**config.mk**
```make
export PLATFORM = ihp-sg13g2
export DESIGN_NAME = vcd_trig_gen
export DESIGN_NICKNAME = d
export VERILOG_FILES = /design/src/rtl/vcd_trig_gen.sv
export SDC_FILE = /design/constraint.sdc
export NUM_CORES = 1
export LEC_CHECK = 0
export BUFFER_PORTS_ARGS = -buffer_cell sg13g2_buf_2
export CAP_MARGIN = 20
export CORE_ASPECT_RATIO = 2
export CORE_MARGIN = 30
export CORE_UTILIZATION = 46
export CTS_CLUSTER_DIAMETER = 80
export CTS_CLUSTER_SIZE = 8
export DETAILED_ROUTE_END_ITERATION = 8
export HOLD_SLACK_MARGIN = 0.1
export PLACE_DENSITY = 0.78
export SETUP_SLACK_MARGIN = 0.02
export SLEW_MARGIN = 40
export SYNTH_ARGS = -nofsm -noshare
export SYNTH_HDL_FRONTEND = slang
export SYNTH_SLANG_ARGS = --single-unit
```
**constraint.sdc**
```tcl
create_clock -name clk_i -period 1.7 [get_ports clk_i]
set_clock_uncertainty 0.05 [all_clocks]
set_input_delay 0 -clock clk_i [delete_from_list [all_inputs] [get_ports clk_i]]
set_output_delay 0 -clock clk_i [all_outputs]
set_load 0.02 [all_outputs]
```
**src/rtl/vcd_trig_gen.sv**
```systemverilog
// vcd_trig_gen: turns software start/stop writes to the dump-control scratch register
// into a clean trig_o window. Optional auto-stop enabled by macro VCD_TRIG_TIMEOUT_EN.
module vcd_trig_gen #(
  parameter int unsigned          AddrWidth       = 32,
  parameter int unsigned          DataWidth       = 32,
  parameter logic [AddrWidth-1:0] TrigAddr        = AddrWidth'(32'h0000_0008),
  parameter int unsigned          MinHoldCycles   = 16,
  parameter int unsigned          CooldownCycles  = 2,
  parameter int unsigned          MaxWindowCycles = 0
) (
  input  logic                 clk_i,
  input  logic                 rst_ni,
  input  logic                 en_i,
  input  logic                 reg_wr_valid_i,
  input  logic [AddrWidth-1:0] reg_wr_addr_i,
  input  logic [DataWidth-1:0] reg_wr_data_i,
  output logic                 trig_o,
  output logic [7:0]           window_id_o,
  output logic [31:0]          window_cycles_o,
  output logic                 pending_o,
  output logic                 timeout_o
);

  localparam int unsigned      CoolW    = (CooldownCycles > 2) ? $clog2(CooldownCycles) : 1;
  localparam logic [CoolW-1:0] CoolLast = CoolW'(CooldownCycles - 1);
  localparam logic [31:0]      MinHoldW = 32'(MinHoldCycles);

  typedef enum logic [1:0] {IDLE, ACTIVE, HOLD, COOLDOWN} state_e;

  state_e           state_q, state_d;
  logic             trig_q, trig_d;
  logic [31:0]      cnt_q, cnt_d;
  logic [7:0]       id_q, id_d;
  logic             pend_q, pend_d;
  logic [CoolW-1:0] cool_q, cool_d;
  logic             to_q, to_d;

  logic        acc, start_wr, stop_wr, held_min, cool_done, pend_eff, open_win, timeout_hit;
  logic [31:0] cnt_inc;

  logic unused_data;
  assign unused_data = ^reg_wr_data_i[DataWidth-1:1];

  // cnt_inc is the high-cycle count including the cycle ending at this edge
  always_comb begin
    acc       = en_i & reg_wr_valid_i & (reg_wr_addr_i == TrigAddr);
    start_wr  = acc &  reg_wr_data_i[0];
    stop_wr   = acc & ~reg_wr_data_i[0];
    cnt_inc   = (cnt_q == '1) ? cnt_q : cnt_q + 32'd1;
    held_min  = (cnt_inc >= MinHoldW);
    cool_done = (cool_q == CoolLast);
    pend_eff  = en_i & (start_wr | (pend_q & ~stop_wr));
  end

`ifdef VCD_TRIG_TIMEOUT_EN
  localparam int unsigned EffMax = (MaxWindowCycles > MinHoldCycles) ? MaxWindowCycles
                                                                      : MinHoldCycles;
  localparam logic [31:0] MaxW   = 32'(EffMax);
  assign timeout_hit = (MaxWindowCycles != 0) && (cnt_inc >= MaxW);
`else
  logic unused_max;
  assign unused_max  = ^(32'(MaxWindowCycles));
  assign timeout_hit = 1'b0;
`endif

  always_comb begin
    state_d  = state_q;
    cnt_d    = trig_q ? cnt_inc : cnt_q;
    id_d     = id_q;
    pend_d   = 1'b0;
    cool_d   = cool_q;
    to_d     = to_q;
    open_win = 1'b0;
    unique case (state_q)
      IDLE: open_win = start_wr;
      ACTIVE: begin
        if (!en_i || (stop_wr && held_min)) state_d = COOLDOWN;
        else if (stop_wr)                   state_d = HOLD;
        else if (timeout_hit) begin
          state_d = COOLDOWN;
          to_d    = 1'b1;
        end
      end
      // reaching MinHold beats a cancelling start on the same edge
      HOLD: begin
        if (!en_i || held_min) state_d = COOLDOWN;
        else if (start_wr)     state_d = ACTIVE;
      end
      COOLDOWN: begin
        if (!cool_done) begin
          cool_d = cool_q + CoolW'(1);
          pend_d = pend_eff;
        end else if (pend_eff) begin
          open_win = 1'b1;
        end else begin
          state_d = IDLE;
        end
      end
      default: state_d = IDLE;
    endcase
    if (open_win) begin
      state_d = ACTIVE;
      cnt_d   = '0;
      id_d    = id_q + 8'd1;
    end
    if ((state_d == COOLDOWN) && (state_q != COOLDOWN)) cool_d = '0;
    trig_d = (state_d == ACTIVE) || (state_d == HOLD);
  end

  always_ff @(posedge clk_i) begin
    if (!rst_ni) begin
      state_q <= IDLE;
      trig_q  <= 1'b0;
      cnt_q   <= '0;
      id_q    <= '0;
      pend_q  <= 1'b0;
      cool_q  <= '0;
      to_q    <= 1'b0;
    end else begin
      state_q <= state_d;
      trig_q  <= trig_d;
      cnt_q   <= cnt_d;
      id_q    <= id_d;
      pend_q  <= pend_d;
      cool_q  <= cool_d;
      to_q    <= to_d;
    end
  end

  assign trig_o          = trig_q;
  assign window_id_o     = id_q;
  assign window_cycles_o = cnt_q;
  assign pending_o       = pend_q;
  assign timeout_o       = to_q;

endmodule

```
==> results of run 1 <==
area by class of cell:
type / instances / area [sq um] / area share
tie cells: 46 / 333.8 / 0.05195
inverters: 15 / 81.65 / 0.01270
flip-flops and latches: 45 / 2226 / 0.3464
multi-input cells: 235 / 2361 / 0.3673
repair buffers: 135 / 1167 / 0.1815
clock inverters: 3 / 16.33 / 0.002541
clock buffers: 13 / 241.3 / 0.03755
placed cells by master (no fill, tap or decap), drive strengths merged, types with 5 or more instances in the layout:
master / instances
nor2: 33
a21oi: 24
nand4: 15
mux2: 6
inv: 18
nand2: 21
buf: 146
xor2: 5
o21ai: 16
dfrbpq: 45
nor4: 11
nand3: 19
tiehi: 45
nor2b: 10
a221oi: 6
and2: 21
nor3: 15
and4: 8
and3: 10
power groups by stage:
stage	Combinational [mW]	Sequential (mW)	Clock [mW]
4_1_cts	0.156	1.48	0.716
5_1_grt	0.176	1.49	0.750
3_3_place_gp	0.148	1.50	0
3_5_place_dp	0.151	1.50	0
2_1_floorplan	0.0789	1.50	0
6_report	0.159	1.48	0.697
logic make-up (layout without fill, tap and decap cells):
kind of cell              count (synthesis)  after routing  synth area share
AOI/OAI and AO/OA                        49             49            0.1023
xor gates and xnor gates                  8              8           0.02426
buffers and inverters                    29            166           0.04739
DFF                                      45             45            0.4606
muxes                                     6              6           0.02274
other                                     2             46          0.003033
and+or+nand+nor                         172            172            0.3397
timing repair:
action,CTS,global route
hold endpoints to repair,6,0
pin swaps,2,9
setup buffers,1,1
resized for setup,1,10
hold buffers,2,0
endpoints found under the setup margin,2,12
critical path: stages (launching register included):
cell,delay [ns]
dfrbpq_2,0.18
and4_1,0.18
and4_2,0.22
nand4_1,0.11
a221oi_1,0.17
nand4_1,0.21
o21ai_1,0.20
and3_1,0.17
a221oi_1,0.07
metrics by stage:
stage | setup TNS (ns) | hold slack (ns) | cell area (sq um)
after floorplan | 0 | 0.03654 | 5127
after CTS | 0 | 0.1158 | 6389
final | 0 | 0.1292 | 6427
after global placement | 0 | 0.1301 | 6089
after global routing | -0.2305 | 0.1419 | 6427
after detailed placement | -0.003512 | 0.1334 | 6089
state kept, by name, indices dropped and copies added, names as in the netlist:
name and count:
window_id_o 8, window_cycles_o 32, state_q 2, cool_done 1, trig_o 1, pending_o 1
worst paths after layout:
check	start	endpoint	cells past startpoint
worst max-delay path	window_cycles_o[7]	trig_o	8
worst min-delay path	reg_wr_addr_i[3]	pending_o	5
worst max register to register	window_cycles_o[7]	trig_o	8
worst min register to register	window_cycles_o[21]	window_cycles_o[21]	2
metal layers:
metal,up-vias,wire (um),share of wire
Metal3,56,4789,0.43
Metal1,1457,-,-
Metal4,0,320,0.028
Metal5,-,0,0
Metal2,1167,6156,0.55
==> flow_summary.toml, run 1 <==
[yosys]
synth_area_leader_cell = "dfrbpq_1"
synthTopCellsByCount = "45 x dfrbpq_1, 33 x nor2_1, 23 x a21oi_1, 21 x and2_1, 20 x nand2_1"
syn_area_sq_um = 4786
netlist_instances = 311
synth.most_common_cell = "dfrbpq_1"
yosysUniqueCellTypes = 34
syn_area_per_cell_sq_um = 15.39
ys_warn_count = 1
ys_seq_area_frac = 0.4606
yosysTopAreaCellShare = 0.4606
ys_ff_latch = 45
synthFlopType = "dfrbpq_1"
ys_top_cells_by_area = "dfrbpq_1 46%, nor2_1 5.0%, a21oi_1 4.4%, and2_1 4.0%, nand3_1 3.6%"

[power_and_ir_drop]
leakage_nw = 268.1
switching_share = 0.1652
total_power_mw = 2.339
pwr-share-clk = 0.298
p_comb_frac = 0.068
switching_power_mw = 0.3864
peakVddDrop_uv = 8198
p_per_area_nw_per_um2 = 364.0
seqPwrFrac = 0.634
p_int_mw = 1.952

[finish]
final_core_util = 0.6256
areaGrowthSynthToFinish_pct = 34.27
fin_nets = 555
fillers = 566
instances_no_fill = 492
antenna_cells = 0
drive_gt1_frac = 0.2398

[sta]
fmax_mhz = 591.8
finalSetupViolations = 0
worst-slew-pin-transition_ns = 0.2271
drv_fanout = 0
slew_headroom = 0.9094
finalHoldViolations = 0
worst_slack_ns = 0.01018
drv_slew = 0
rsz0062_at_grt = "true"
min_period_ns = 1.690
period_share = 0.9940

[detailed_routing]
drt_pass1_iterations = 4
ant_nets = 0
viasPerCell = 5.447
route.detailed.drc = 0
vias = 2680
drtIter0Drc = 167
wl_per_cell_um = 22.90
routed_wl_mm = 11.27

[die]
initial_utilization = 0.4659
die_h_um = 204.3
ios = 111
nWellTaps = 0
die-area_sq_um = 26990
row_count = 38
coreArea_sq_um = 10270
die_w_um = 132.1

[grt]
antenna_found_initial = 0
track_usage = 0.05706
grt_max_degree = 9
grt_pass1_wl_mm = 17.06
use_metal2 = 0.1482
metal4_usage = 0.0005104
top_usage_layer = "Metal2"
overflow = 0
grt_pass1_vias = 2629
use_metal3 = 0.08668

[clocking]
root_buffer = "buf_8"
clk_latency_ns = 0.17
numClockSinks = 45
cts-htree-levels = 3
cts_tree = "done"
clkSlewWorstSetupHoldPaths_ns = 0.03
cts_buffers = 9
cts_max_path_buffers = 2

[placed_design]
place_congestion = 0.5458
place_inst = 473
place_ws_ns = -0.003512
io_buffer_count = 78
dp_hpwl_mm = 9.251

[status]
status = "completed"

[job]
max_cap_violations = 0

[setup_path]
cp.required_ns = 1.69
worst_setup_path_start_kind = "flop"
path_max_fanout = 5
worst_setup_path_end_kind = "flop"
critPathKind = "flop to flop"
crit_arrival_ns = 1.68
reg2reg_slack_ns = 0.01

[hold_path]
hold_class = "primary input to flop"
Power figures use the tool's default switching activity.
==> inputs of run 2 (changes only) <==
Settings changed: CELL_PAD_IN_SITES_DETAIL_PLACEMENT from default to 1, CELL_PAD_IN_SITES_GLOBAL_PLACEMENT from default to 1, CORE_UTILIZATION 46 to 35, PLACE_DENSITY 0.78 to default, PLACE_DENSITY_LB_ADDON from default to 0.1.
==> flow_summary.toml, run 2 (synthesis results as in run 1) <==
[sta]
min_period_ns = 1.676
finalHoldViolations = 0
fmax_mhz = 596.7
rsz0062_at_grt = "true"
worst_slack_ns = 0.02399
slew_headroom = 0.9173
drv_fanout = 0
finalSetupViolations = 0
drv_slew = 0
worst-slew-pin-transition_ns = 0.2073
period_share = 0.9859

[clocking]
clkSlewWorstSetupHoldPaths_ns = 0.03
cts_buffers = 9
clk_latency_ns = 0.18
numClockSinks = 45
cts-htree-levels = 3
cts_max_path_buffers = 2
root_buffer = "buf_8"
cts_tree = "done"

[setup_path]
cp.required_ns = 1.69
worst_setup_path_end_kind = "flop"
cp_slowest_cell = "and4_1"
critPathKind = "flop to flop"
worst_setup_path_start_kind = "flop"
cpPeakStageDelay_ns = 0.20
path_max_fanout = 4
crit_arrival_ns = 1.66
path_cells = "and4_1 -> and4_1 -> nand4_1 -> a221oi_1 -> nand4_1 -> o21ai_1 -> buf_2 -> nand2_1 -> a221oi_1"

[detailed_routing]
viasPerCell = 5.482
vias = 2752
routed_wl_mm = 13.70
drt_pass1_iterations = 4
drtIter0Drc = 118
wl_per_cell_um = 27.29
route.detailed.drc = 0
ant_nets = 0

[power_and_ir_drop]
switching_power_mw = 0.4008
p_comb_frac = 0.071
switching_share = 0.1707
p_per_area_nw_per_um2 = 362.0
seqPwrFrac = 0.632
total_power_mw = 2.347
peakVddDrop_uv = 3922
pwr-share-clk = 0.298
p_int_mw = 1.946
leakage_nw = 411.4

[die]
die_h_um = 225.4
nWellTaps = 0
ios = 111
row_count = 43
initial_utilization = 0.3588
die-area_sq_um = 32160
die_w_um = 142.7
coreArea_sq_um = 13340

[placed_design]
dp_hpwl_mm = 11.61
place_ws_ns = -0.07986
io_buffer_count = 78
post_dp_cell_area_sq_um = 6154
place_congestion = 0.6054

[finish]
final_cell_mix = "89 x buf_2, 57 x buf_1, 45 x tiehi"
antenna_cells = 0
postLayoutCellArea_sq_um = 6485
drive_gt1_frac = 0.2390
areaGrowthSynthToFinish_pct = 35.48
largest_reg_flops = 32
fin_nets = 566
final_common_cell = "buf_2"

[grt]
overflow = 0
grt_pass1_wl_mm = 20.43
antenna_found_initial = 0
grt_max_degree = 9
grt_pass1_vias = 2809
track_usage = 0.05913

[job]
max_cap_violations = 0

[hold_path]
hold_class = "primary input to flop"

[status]
status = "completed"
run 2: power by group through the flow:
stage	clock network, mW	registers (mW)	logic, mW
2_1_floorplan	0	1.50	0.0789
3_3_place_gp	0	1.50	0.157
3_5_place_dp	0	1.50	0.159
4_1_cts	0.722	1.48	0.164
5_1_grt	0.763	1.48	0.184
6_report	0.699	1.48	0.166
run 2: final cells by class:
| type | count | area (sq um) |
|---|---|---|
| multi-input combinational | 235 | 2346 |
| timing repair buffer | 146 | 1246 |
| clock buffer | 12 | 234.1 |
| fill | 984 | 6857 |
| tie | 46 | 333.8 |
| inverter | 15 | 81.65 |
| sequential | 45 | 2226 |
| clock inverter | 3 | 16.33 |
run 2: critical path: cells and delay by family (launching register included):
| family | cells | cell delay, ns |
|---|---|---|
| AO/OA/AOI/OAI | 3 | 0.42 |
| buffers and inverters | 1 | 0.12 |
| flip-flops | 1 | 0.19 |
| AND/OR/NAND/NOR | 5 | 0.77 |
run 2: through the flow:
step                      instances  hold slack (ns)  TNS [ns]    util
after global routing            502           0.2810   -0.5414  0.4861
after floorplan                 355          0.03654         0       -
after CTS                       500           0.2586         0  0.4837
after global placement          481           0.1252  -0.05773  0.4613
after detailed placement        481           0.1328   -0.1231  0.4613
final                           502           0.2579         0  0.4861
run 2: final timing paths:
path         slack, ns           startpoint  depth (start not counted)                  end
min reg2reg       0.27  window_cycles_o[21]                          2  window_cycles_o[21]
max               0.02  window_cycles_o[11]                          9               trig_o
min               0.26                 en_i                          5               trig_o
max reg2reg       0.02  window_cycles_o[11]                          9               trig_o
run 2: layer usage:
metal	share of wire	routed length, um	track usage
Metal2	0.56	7725	0.1617
Metal3	0.40	5418	0.08157
Metal4	0.040	552	0.001113
Metal5	0.00044	6	0
run 2: what timing repair did:
action	4_1_cts	5_1_grt
gates resized for setup	1	7
setup endpoints to repair	4	18
hold endpoints to repair	8	0
hold buffers	2	0
setup buffers	2	2
pin swaps	8	6
